==> config.mk <==
export PLATFORM = ihp-sg13g2
export DESIGN_NAME = load_store_unit
export DESIGN_NICKNAME = d
export VERILOG_FILES = /design/src/rtl/load_store_unit.sv
export SDC_FILE = /design/constraint.sdc
export NUM_CORES = 1
export LEC_CHECK = 0
export BUFFER_PORTS_ARGS = -buffer_cell sg13g2_buf_2
export CAP_MARGIN = 40
export CORE_MARGIN = 25
export CORE_UTILIZATION = 52
export DETAILED_ROUTE_END_ITERATION = 10
export PLACE_DENSITY = 0.95
export SYNTH_ARGS = -nofsm -noshare
export SYNTH_HDL_FRONTEND = slang
export SYNTH_SLANG_ARGS = --single-unit
==> constraint.sdc <==
create_clock -name clk -period 7.6 [get_ports clk]
set_input_delay 1.52 -clock clk [delete_from_list [all_inputs] [get_ports clk]]
set_output_delay 1.52 -clock clk [all_outputs]
set_load 0.05 [all_outputs]
==> src/rtl/load_store_unit.sv <==
// load_store_unit: byte/half/word load-store FSM in front of a word-indexed data memory (sub-word accesses enabled by LSU_SUBWORD_EN)
module load_store_unit #(
   parameter int AWIDTH  = 32,
   parameter int ALENGTH = 128
) (
   input  logic              clk,
   input  logic              rst,
   input  logic              req_valid,
   output logic              req_ready,
   input  logic              req_we,
   input  logic [1:0]        req_size,
   input  logic              req_uns,
   input  logic [AWIDTH-1:0] req_addr,
   input  logic [AWIDTH-1:0] req_wdata,
   output logic              resp_valid,
   input  logic              resp_ready,
   output logic [AWIDTH-1:0] resp_rdata,
   output logic              resp_err,
   output logic              mem_we,
   output logic [AWIDTH-1:0] mem_addr,
   output logic [AWIDTH-1:0] mem_wdata,
   input  logic [AWIDTH-1:0] mem_rdata
);
   localparam logic [2:0] IDLE = 3'd0;
   localparam logic [2:0] RD   = 3'd1;
   localparam logic [2:0] WR   = 3'd3;
   localparam logic [2:0] RESP = 3'd4;
   localparam logic [AWIDTH-3:0] LEN = (AWIDTH-2)'(ALENGTH);
   logic [2:0]        state_q, state_d;
   logic              we_q, we_d, err_q, err_d;
   logic [AWIDTH-3:0] idx_q, idx_d;
   logic [AWIDTH-1:0] wdata_q, wdata_d, rdata_q, rdata_d;
   logic [AWIDTH-1:0] ld_data;
   logic              size_bad, req_err;
`ifdef LSU_SUBWORD_EN
   localparam logic [2:0] RMW = 3'd2;
   logic [1:0]        size_q, size_d, off_q, off_d;
   logic              uns_q, uns_d;
   logic [4:0]        sh;
   logic [AWIDTH-1:0] lane, mask, merged;
   // lane alignment for sub-word loads and the read-modify-write merge
   always_comb begin
      sh      = {off_q, 3'b000};
      lane    = mem_rdata >> sh;
      mask    = size_q[0] ? (AWIDTH'(16'hFFFF) << sh) : (AWIDTH'(8'hFF) << sh);
      merged  = (mem_rdata & ~mask) | ((wdata_q << sh) & mask);
      ld_data = (size_q == 2'b00) ? {{(AWIDTH-8){~uns_q & lane[7]}}, lane[7:0]} :
                (size_q == 2'b01) ? {{(AWIDTH-16){~uns_q & lane[15]}}, lane[15:0]} : mem_rdata;
      size_bad = (req_size == 2'b11) || (req_size == 2'b01 && req_addr[0]) ||
                 (req_size == 2'b10 && req_addr[1:0] != 2'b00);
   end
`else
   logic unused_uns;
   assign unused_uns = req_uns;
   // only aligned word accesses are legal in this build
   always_comb begin
      ld_data  = mem_rdata;
      size_bad = (req_size != 2'b10) || (req_addr[1:0] != 2'b00);
   end
`endif
   assign req_err    = size_bad || (req_addr[AWIDTH-1:2] >= LEN) || (req_we && req_addr[AWIDTH-1:2] == '0);
   assign req_ready  = (state_q == IDLE);
   assign resp_valid = (state_q == RESP);
   assign resp_rdata = rdata_q;
   assign resp_err   = err_q;
   assign mem_we     = (state_q == WR);
   assign mem_wdata  = mem_we ? wdata_q : '0;
   assign mem_addr   = {2'b00, idx_q};
   // next state: latch request on acceptance, sequence memory phases, hold response until taken
   always_comb begin
      state_d = state_q;
      we_d    = we_q;
      err_d   = err_q;
      idx_d   = idx_q;
      wdata_d = wdata_q;
      rdata_d = rdata_q;
`ifdef LSU_SUBWORD_EN
      size_d  = size_q;
      off_d   = off_q;
      uns_d   = uns_q;
`endif
      case (state_q)
         IDLE: if (req_valid) begin
            we_d    = req_we;
            err_d   = req_err;
            idx_d   = req_addr[AWIDTH-1:2];
            wdata_d = req_wdata;
            rdata_d = '0;
`ifdef LSU_SUBWORD_EN
            size_d  = req_size;
            off_d   = req_addr[1:0];
            uns_d   = req_uns;
            state_d = req_err ? RESP : !req_we ? RD : (req_size == 2'b10) ? WR : RMW;
`else
            state_d = req_err ? RESP : req_we ? WR : RD;
`endif
         end
         RD: begin
            rdata_d = ld_data;
            state_d = RESP;
         end
`ifdef LSU_SUBWORD_EN
         RMW: begin
            wdata_d = merged;
            state_d = WR;
         end
`endif
         WR:      state_d = RESP;
         RESP:    state_d = resp_ready ? IDLE : RESP;
         default: state_d = IDLE;
      endcase
   end
   // state registers with asynchronous abort to idle
   always_ff @(posedge clk or posedge rst) begin
      if (rst) begin
         state_q <= IDLE;
         we_q    <= 1'b0;
         err_q   <= 1'b0;
         idx_q   <= '0;
         wdata_q <= '0;
         rdata_q <= '0;
`ifdef LSU_SUBWORD_EN
         size_q  <= 2'b00;
         off_q   <= 2'b00;
         uns_q   <= 1'b0;
`endif
      end else begin
         state_q <= state_d;
         we_q    <= we_d;
         err_q   <= err_d;
         idx_q   <= idx_d;
         wdata_q <= wdata_d;
         rdata_q <= rdata_d;
`ifdef LSU_SUBWORD_EN
         size_q  <= size_d;
         off_q   <= off_d;
         uns_q   <= uns_d;
`endif
      end
   end
   logic unused_we;
   assign unused_we = we_q;
endmodule

==> results of run 1 <==
-- critical path: stages, from the launching register on --
cell and delay [ns]:
dfrbpq_1 0.22, nor2b_1 0.14, and2_1 0.18, buf_1 0.14, buf_1 0.12, buf_1 0.13, buf_1 0.16, and2_1 0.13
buf_2 0.15
-- state kept, by name (all words and copies together), names as in the netlist --
register / flops
state_q: 3
wdata_q: 32
idx_q: 30
resp_err: 1
resp_rdata: 32
-- final cells by class --
| cell class | count | area (sq um) | share of cell area [%] |
|---|---|---|---|
| sequential | 98 | 4800 | 48.3 |
| multi-input combinational | 225 | 2510 | 25.3 |
| timing repair buffer | 243 | 2130 | 21.4 |
| clock buffer | 17 | 392 | 3.95 |
| clock inverter | 14 | 76.2 | 0.767 |
| tie | 2 | 14.5 | 0.146 |
| inverter | 2 | 10.9 | 0.110 |
-- through the flow --
stage	instances	instance area [sq um]	hold slack, ns	worst slack (ns)
after floorplan	351	7770	0.298	4.18
after global placement	570	9460	0.273	4.60
after detailed placement	570	9460	0.277	4.52
after CTS	601	9930	0.287	4.37
after global routing	601	9930	0.297	4.21
final	601	9930	0.291	4.37
-- kinds of logic (layout without fill, tap and decap cells) --
family / after synthesis / count (layout) / synth area share [%]
AOI/OAI and AO/OA: 37 / 37 / 4.32
muxes: 61 / 61 / 14.3
DFF: 98 / 98 / 61.8
other: 1 / 2 / 0.0935
buffers and inverters: 26 / 276 / 5.77
and+or+nand+nor: 127 / 127 / 13.7
-- report_power, final --
part / switching (W) / internal, W
Combinational: 0.000242 / 0.000169
Clock: 0.000128 / 0.000164
Sequential: 0.0000558 / 0.000921
Total: 0.000426 / 0.00125
-- per-layer routing --
metal	GRT usage [%]	part of all wire, %	up-vias
Metal1	-	-	1749
Metal2	23.7	59	1552
Metal3	11.4	38	68
Metal4	0.338	2.4	2
Metal5	0	0.016	-
-- placed cells by master (no fill, tap or decap), types with 2 or more instances in the layout --
cell type  Yosys  routed
nor3_1         2       2
mux2_1        61      61
o21ai_1       35      35
and3_1         2       2
nand2b_1       4       4
nand2_1       65      65
and2_1        36      36
buf_2          6     200
dfrbpq_1      98      98
buf_8          1      16
inv_1          2      16
nor4_1         6       6
nor2_1         5       5
tielo          1       2
a21oi_1        2       2
buf_1         10      43
-- how the worst max path moves through the flow --
stage / to / slack (ns) / cells past startpoint / start
after floorplan: idx_q[0] / 4.18 / 1 / rst
after global placement: wdata_q[0] / 4.60 / 7 / rst
after detailed placement: idx_q[22] / 4.52 / 7 / rst
after CTS: mem_wdata[24] / 4.37 / 8 / state_q[0]
after global routing: mem_wdata[24] / 4.21 / 8 / state_q[0]
final: mem_wdata[24] / 4.37 / 8 / state_q[0]
==> results.yml, run 1 <==
routing:
  wirelength_mm: 19.1
  wl_metal3_mm: 7.30
  drt-metal2-wl_mm: 11.3
  wl_metal4_um: 454
  vias_per_cell: 5.61
  ant_nets: 0
  dr.pass1.iters: 4
  drt-initial-drc-count: 190
  post_drt_wl_per_cell_um: 31.7
  dr_total_vias: 3371
  drc: 0
yosys:
  yosys_warnings: 1
  synth_ff_type: "dfrbpq_1"
  yosysTopAreaCellShare_pct: 61.8
  synth_most_common_cell: "dfrbpq_1"
  synth_area_leaders: "dfrbpq_1, mux2_1, nand2_1, and2_1, o21ai_1"
  synth.avg_cell_area_sq_um: 22.2
  synthTopCellsByCount: "dfrbpq_1, nand2_1, mux2_1, and2_1, o21ai_1"
  netlist_instances: 350
  ys_seq_area_share_pct: 61.8
  synth_top_cell_by_area: "dfrbpq_1"
  ys_ff_latch: 98
  yosysUniqueCellTypes: 25
  syn_area_sq_um: 7770
grt:
  grt_overflow_total: 0
  antenna_found_initial: 0
  grt_pass1_vias: 3516
  grt_use_total_pct: 8.48
  grt_max_degree: 17
  grt_pass1_wl_mm: 27.2
sta:
  finalMaxSlewViolations: 0
  rsz0062_at_grt: "false"
  setup_viol: 0
  worstMarginPinSlew_ns: 0.326
  drv_fanout: 1
  fmax_mhz: 310
  fin_skew_ns: 0.00315
  period_needed_ns: 3.23
  relSlewSlack_pct: 87.0
  finalHoldViolCount: 0
  fin_tns_setup_ns: 0
  period_share_pct: 42.5
cells_and_area:
  syn_to_final_growth_pct: 27.9
  fill_cells: 660
  utilization_pct: 69.8
  diodes: 0
  drive_gt1_share_pct: 36.6
  final_nets: 693
pwr:
  power_w: 0.00168
  powerDensity_nw_per_um2: 169
  leakagePower_nw: 339
  peakVddDrop_v: 0.00268
die:
  num_rows: 31
  fp.dieH_um: 172
  die_x_um: 172
  tap_cells: 0
  io_pins: 204
  start_util_pct: 54.6
  design.core.area_sq_um: 14200
  die-area_sq_um: 29700
clock_tree:
  clock_sinks: 98
  cts_root_buf: "buf_4"
  hold_buffers: 0
  max-clock-path-buffers: 2
  path_clk_slew_ns: 0.04
  tritoncts: "done"
  cts_buffers: 17
  cts_setup_buffers: 0
  h-tree-depth: 4
  cts_resized: 0
  clk_latency_ns: 0.33
worst_hold_path:
  hold_path.class: "reg -> reg"
  hp-start: "idx_q[7]"
  holdPathStages: 2
  holdPathEnd: "idx_q[7]"
placed_design:
  portBuffers: 200
  place_congestion: 0.575
  hpwlAfterDp_mm: 16.2
critical_path:
  rr_endpoint: "wdata_q[0]"
  r2r_cells: 6
  r2r-start: "state_q[0]"
  critPathKind: "reg -> out"
  start_kind: "register"
  crit_fanout: 8
  cp.arrival_ns: 1.71
  r2r_setup_slack_ns: 5.87
  required_ns: 6.08
  critPathCaptureType: "output pin"
status:
  status: "finished, violations left"
  violations: "fanout limit"
flow_run:
  drv_cap: 0
Note: power is estimated with default switching activity, not from simulation.
==> inputs of run 2 (changes only) <==
--- a/config.mk
+++ b/config.mk
@@ -5,12 +5,13 @@
 export SDC_FILE = /design/constraint.sdc
 export NUM_CORES = 1
 export LEC_CHECK = 0
+export ABC_AREA = 1
 export BUFFER_PORTS_ARGS = -buffer_cell sg13g2_buf_2
 export CAP_MARGIN = 40
 export CORE_MARGIN = 25
-export CORE_UTILIZATION = 52
+export CORE_UTILIZATION = 49
 export DETAILED_ROUTE_END_ITERATION = 10
-export PLACE_DENSITY = 0.95
+export PLACE_DENSITY = 0.93
 export SYNTH_ARGS = -nofsm -noshare
 export SYNTH_HDL_FRONTEND = slang
 export SYNTH_SLANG_ARGS = --single-unit
==> constraint.sdc (replaced) <==
create_clock -name clk -period 3.3 [get_ports clk]
set_input_delay 0.66 -clock clk [delete_from_list [all_inputs] [get_ports clk]]
set_output_delay 0.66 -clock clk [all_outputs]
set_load 0.05 [all_outputs]
==> run 2 against run 1 <==
Effect of this change:
- the run still ends with fanout limit unresolved
- cell area grew 2.2%
- via count grew 8.2%
- worst hold slack lost 0.0015 ns
==> results.yml, run 2 <==
clock_tree:
  cts_setup_buffers: 0
  tritoncts: "done"
  clk_latency_ns: 0.33
  cts_buffers: 17
  hold_buffers: 0
  cts_resized: 0
  cts_root_buf: "buf_4"
  max-clock-path-buffers: 2
  clock_sinks: 98
  h-tree-depth: 4
  path_clk_slew_ns: 0.04
placed_design:
  place_congestion: 0.590
  hpwlAfterDp_mm: 16.3
  placed_area_sq_um: 9680
  dp_slack_ns: 1.41
  dp.cells: 656
  portBuffers: 200
sta:
  fin_skew_ns: 0.00354
  rsz0062_at_grt: "false"
  period_share_pct: 64.2
  fmax_mhz: 472
  drv_fanout: 1
  finalHoldViolCount: 0
  worstMarginPinSlew_ns: 0.281
  period_needed_ns: 2.12
  finalMaxSlewViolations: 0
  finalWorstSetupSlack_ns: 1.18
  fin_tns_setup_ns: 0
  setup_viol: 0
  whs_ns: 0.289
  relSlewSlack_pct: 88.8
die:
  io_pins: 204
  num_rows: 33
  design.core.area_sq_um: 15700
  die-area_sq_um: 31300
  die_x_um: 177
  fp.dieH_um: 177
  start_util_pct: 50.1
  tap_cells: 0
routing:
  drc: 0
  drt-initial-drc-count: 192
  dr.pass1.iters: 4
  wl_metal4_um: 170
  post_drt_wl_per_cell_um: 28.0
  wirelength_mm: 19.2
  drt-metal2-wl_mm: 10.8
  dr_total_vias: 3649
  vias_per_cell: 5.31
  wl_metal3_mm: 8.20
  ant_nets: 0
grt:
  grt_pass1_wl_mm: 28.5
  grt_use_total_pct: 8.20
  grt_max_degree: 17
  grt_pass1_vias: 3868
  grt_overflow_total: 0
  antenna_found_initial: 0
yosys:
  yosysUniqueCellTypes: 25
  synth_top_cell_by_area: "dfrbpq_1"
  synth_area_leaders: "dfrbpq_1, mux2_1, nor2_1, inv_1, o21ai_1"
  netlist_instances: 437
  yosys_warnings: 1
  ys_seq_area_share_pct: 60.9
  yosysTopAreaCellShare_pct: 60.9
  synth.avg_cell_area_sq_um: 18.0
  synth_most_common_cell: "dfrbpq_1"
  synth_ff_type: "dfrbpq_1"
  syn_area_sq_um: 7890
  synthTopCellsByCount: "dfrbpq_1, nor2_1, inv_1, o21ai_1, nand2_1"
  ys_ff_latch: 98
critical_path:
  start_kind: "register"
  critPathKind: "reg -> out"
  crit_fanout: 8
  required_ns: 2.64
  cp.arrival_ns: 1.46
  critPathCaptureType: "output pin"
cells_and_area:
  final_cell_mix: "buf_2, dfrbpq_1, inv_1"
  design_area_sq_um: 10100
  syn_to_final_growth_pct: 28.6
  final_nets: 779
  layout_commonest_cell: "buf_2"
  diodes: 0
  layoutNonFillerInstCount: 687
  drive_gt1_share_pct: 35.5
status:
  violations: "fanout limit"
  status: "finished, violations left"
flow_run:
  drv_cap: 0
pwr:
  powerDensity_nw_per_um2: 379
  peakVddDrop_v: 0.00508
  leakagePower_nw: 417
worst_hold_path:
  hold_path.class: "reg -> reg"
## run 2: cell types whose count changed in the layout (fill, tap and decap cells not counted), moves of 19 or more
cell     previous run  this run
and2_1             36         0
inv_1              16        84
a21oi_1             2        27
nand2_1            65        34
mux2_1             61        30
nand2_2             1        20
nor2_1              5        73
## run 2: routing by layer
metal   GRT usage (%)  part of all wire, %
Metal2           21.3                   56
Metal4              0                 0.89
Metal3           12.5                   43
Metal5              0                    0
## run 2: area by class of cell
class,instances,area [sq um]
multi-input combinational,244,2360
fill,790,5600
timing repair buffer,240,2110
clock buffer,17,392
inverter,72,399
sequential,98,4800
clock inverter,14,76.2
tie,2,14.5
## run 2: cell families after synthesis
logic type,Yosys count,synth area share [%]
AOI/OAI and AO/OA,66,7.59
buffers and inverters,94,9.16
DFF,98,60.9
muxes,30,6.90
other,1,0.0920
and+or+nand+nor,148,15.4
## run 2: per-stage QoR
stage	utilization, %	total power (W)
after floorplan	-	0.00293
after global placement	61.4	0.00315
after detailed placement	61.4	0.00320
after CTS	64.4	0.00388
after global routing	64.4	0.00401
final	64.4	0.00385
## run 2: path summary, 6_finish.rpt
check / from / to / slack (ns) / depth (start not counted)
setup / recovery: state_q[0] / mem_wdata[24] / 1.18 / 7
hold / removal: resp_rdata[23] / resp_rdata[23] / 0.29 / 2
setup reg to reg: state_q[0] / wdata_q[15] / 1.76 / 8
hold reg to reg: resp_rdata[23] / resp_rdata[23] / 0.29 / 2
max in group asynchronous: rst / wdata_q[27] / 1.78 / 6
min in group asynchronous: rst / wdata_q[9] / 0.61 / 2
## run 2: report_power, final
| group | internal [W] | switching (W) | total (W) |
|---|---|---|---|
| logic | 0.000342 | 0.000633 | 0.000975 |
| registers | 0.00210 | 0.000103 | 0.00220 |
| clock network | 0.000378 | 0.000297 | 0.000675 |
| total | 0.00282 | 0.00103 | 0.00385 |
## run 2: worst max-delay path, cell delays in order (launching register included)
cell	delay, ns
dfrbpq_1	0.20
inv_2	0.04
nor2_2	0.07
nand2_1	0.22
buf_1	0.19
buf_1	0.16
nor2_1	0.09
buf_2	0.17
==> inputs of run 3 (changes only) <==
==> constraint.sdc (replaced) <==
create_clock -name clk -period 2.2 [get_ports clk]
set_input_delay 0.44 -clock clk [delete_from_list [all_inputs] [get_ports clk]]
set_output_delay 0.44 -clock clk [all_outputs]
set_load 0.05 [all_outputs]
==> run 3 against run 2 <==
Effect of this change:
- largest cell class unchanged
- cell area increased by 0.32%
- register-to-register slack got worse by 1.1 ns
- critical path depth unchanged
- largest power group unchanged
- die area did not move
- the flow still finishes with violations (fanout limit)
- via count down 0.47%
- critical path type unchanged
- wire length shrank 1.2%
- clock power grew 50%
==> results.yml, run 3 (synthesis gave the netlist of run 2 again) <==
die:
  die_x_um: 177
  num_rows: 33
  die-area_sq_um: 31300
  design.core.area_sq_um: 15700
  tap_cells: 0
  io_pins: 204
  start_util_pct: 50.1
  fp.dieH_um: 177
critical_path:
  crit_fanout: 8
  r2r-start: "state_q[0]"
  critPathKind: "reg -> out"
  cp.arrival_ns: 1.40
  r2r_cells: 8
  crit_end: "mem_wdata[20]"
  critical_path.startpoint: "state_q[0]"
  r2r_setup_slack_ns: 0.70
  rr_endpoint: "wdata_q[8]"
  start_kind: "register"
  required_ns: 1.76
  critPathCaptureType: "output pin"
routing:
  vias_per_cell: 5.26
  drc: 0
  drt-metal2-wl_mm: 10.4
  dr_total_vias: 3632
  ant_nets: 0
  wl_metal4_um: 403
  dr.pass1.iters: 4
  drt-initial-drc-count: 184
  wirelength_mm: 19.0
  post_drt_wl_per_cell_um: 27.5
  wl_metal3_mm: 8.16
placed_design:
  portBuffers: 200
  place_congestion: 0.602
  hpwlAfterDp_mm: 16.2
sta:
  finalHoldViolCount: 0
  setup_viol: 0
  relSlewSlack_pct: 88.6
  whs_ns: 0.286
  period_share_pct: 83.6
  fin_tns_setup_ns: 0
  period_needed_ns: 1.84
  drv_fanout: 1
  finalMaxSlewViolations: 0
  fmax_mhz: 544
  rsz0062_at_grt: "false"
  fin_skew_ns: 0.00420
  worstMarginPinSlew_ns: 0.287
clock_tree:
  hold_buffers: 0
  max-clock-path-buffers: 2
  path_clk_slew_ns: 0.04
  cts_root_buf: "buf_4"
  tritoncts: "done"
  clk_latency_ns: 0.33
  cts_resized: 0
  cts_buffers: 17
  h-tree-depth: 4
  clock_sinks: 98
  cts_setup_buffers: 0
pwr:
  clockPowerShare_pct: 17.4
  p_int_w: 0.00423
  powerDensity_nw_per_um2: 567
  seq_power_share_pct: 57.2
  p_comb_share_pct: 25.4
  peakVddDrop_v: 0.00774
  net-switching-power_w: 0.00154
  leakagePower_nw: 418
  p_sw_share_pct: 26.7
status:
  status: "finished, violations left"
  violations: "fanout limit"
grt:
  grt_use_total_pct: 8.05
  antenna_found_initial: 0
  grt_overflow_total: 0
  grt_pass1_wl_mm: 28.0
  grt_max_degree: 17
  grt_pass1_vias: 3843
cells_and_area:
  fill_cells: 780
  utilization_pct: 64.6
  final_cell_mix: "buf_2, dfrbpq_1, inv_1"
  syn_to_final_growth_pct: 29.1
  layout_commonest_cell: "buf_2"
  drive_gt1_share_pct: 35.8
  diodes: 0
  final_nets: 782
worst_hold_path:
  hold_path.class: "in -> reg"
flow_run:
  drv_cap: 0
[run 3: cell count changes in the layout (fill, tap and decap cells not counted)]
cell,before,now
buf_1,39,40
inv_2,1,2
inv_1,84,83
buf_4,1,2
buf_2,201,202
[run 3: through the flow]
stage	total power (W)	worst slack [ns]	instance area [sq um]	std cells
finish	0.00577	0.361	10200	690
global route	0.00601	0.178	10200	690
CTS	0.00581	0.312	10200	690
detailed placement	0.00480	0.588	9710	659
global placement	0.00473	0.639	9710	659
floorplan	0.00438	0.696	7890	438
[run 3: worst max-delay path, stage by stage (launching register included)]
cell and delay, ns:
dfrbpq_1 0.20, inv_2 0.04, nor2_2 0.06, nand2_1 0.22, buf_4 0.16, buf_1 0.13, nor2_1 0.09, buf_2 0.17
[run 3: layout make-up]
cell class | instances | area, sq um | share of cell area (%)
Clock buffer | 17 | 392 | 3.85
Clock inverter | 14 | 76.2 | 0.749
Inverter | 72 | 401 | 3.94
Multi-Input combinational cell | 244 | 2360 | 23.1
Sequential cell | 98 | 4800 | 47.2
Tie cell | 2 | 14.5 | 0.143
Timing Repair Buffer | 243 | 2140 | 21.0
[run 3: routing by layer]
metal / vias up / GRT usage, % / share of wire [%]
Metal1: 1923 / - / -
Metal3: 61 / 12.3 / 43
Metal2: 1648 / 20.8 / 55
Metal5: - / 0 / 0
Metal4: 0 / 0.0143 / 2.1
[run 3: power by group through the flow]
stage | clock network [W] | logic (W) | registers, W
floorplan | 0 | 0.000655 | 0.00373
global placement | 0 | 0.00143 | 0.00330
detailed placement | 0 | 0.00148 | 0.00332
CTS | 0.00103 | 0.00148 | 0.00330
global route | 0.00110 | 0.00157 | 0.00334
finish | 0.00101 | 0.00146 | 0.00330
[run 3: worst min path at each step]
stage                              start              to  slack, ns  depth (start not counted)
after global routing       mem_rdata[11]  resp_rdata[11]       0.26                          3
after floorplan              wdata_q[10]     wdata_q[10]       0.27                          2
final                       mem_rdata[8]   resp_rdata[8]       0.29                          3
after detailed placement  resp_rdata[23]  resp_rdata[23]       0.28                          2
after global placement     resp_rdata[0]   resp_rdata[0]       0.28                          2
after CTS                  mem_rdata[23]  resp_rdata[23]       0.27                          3
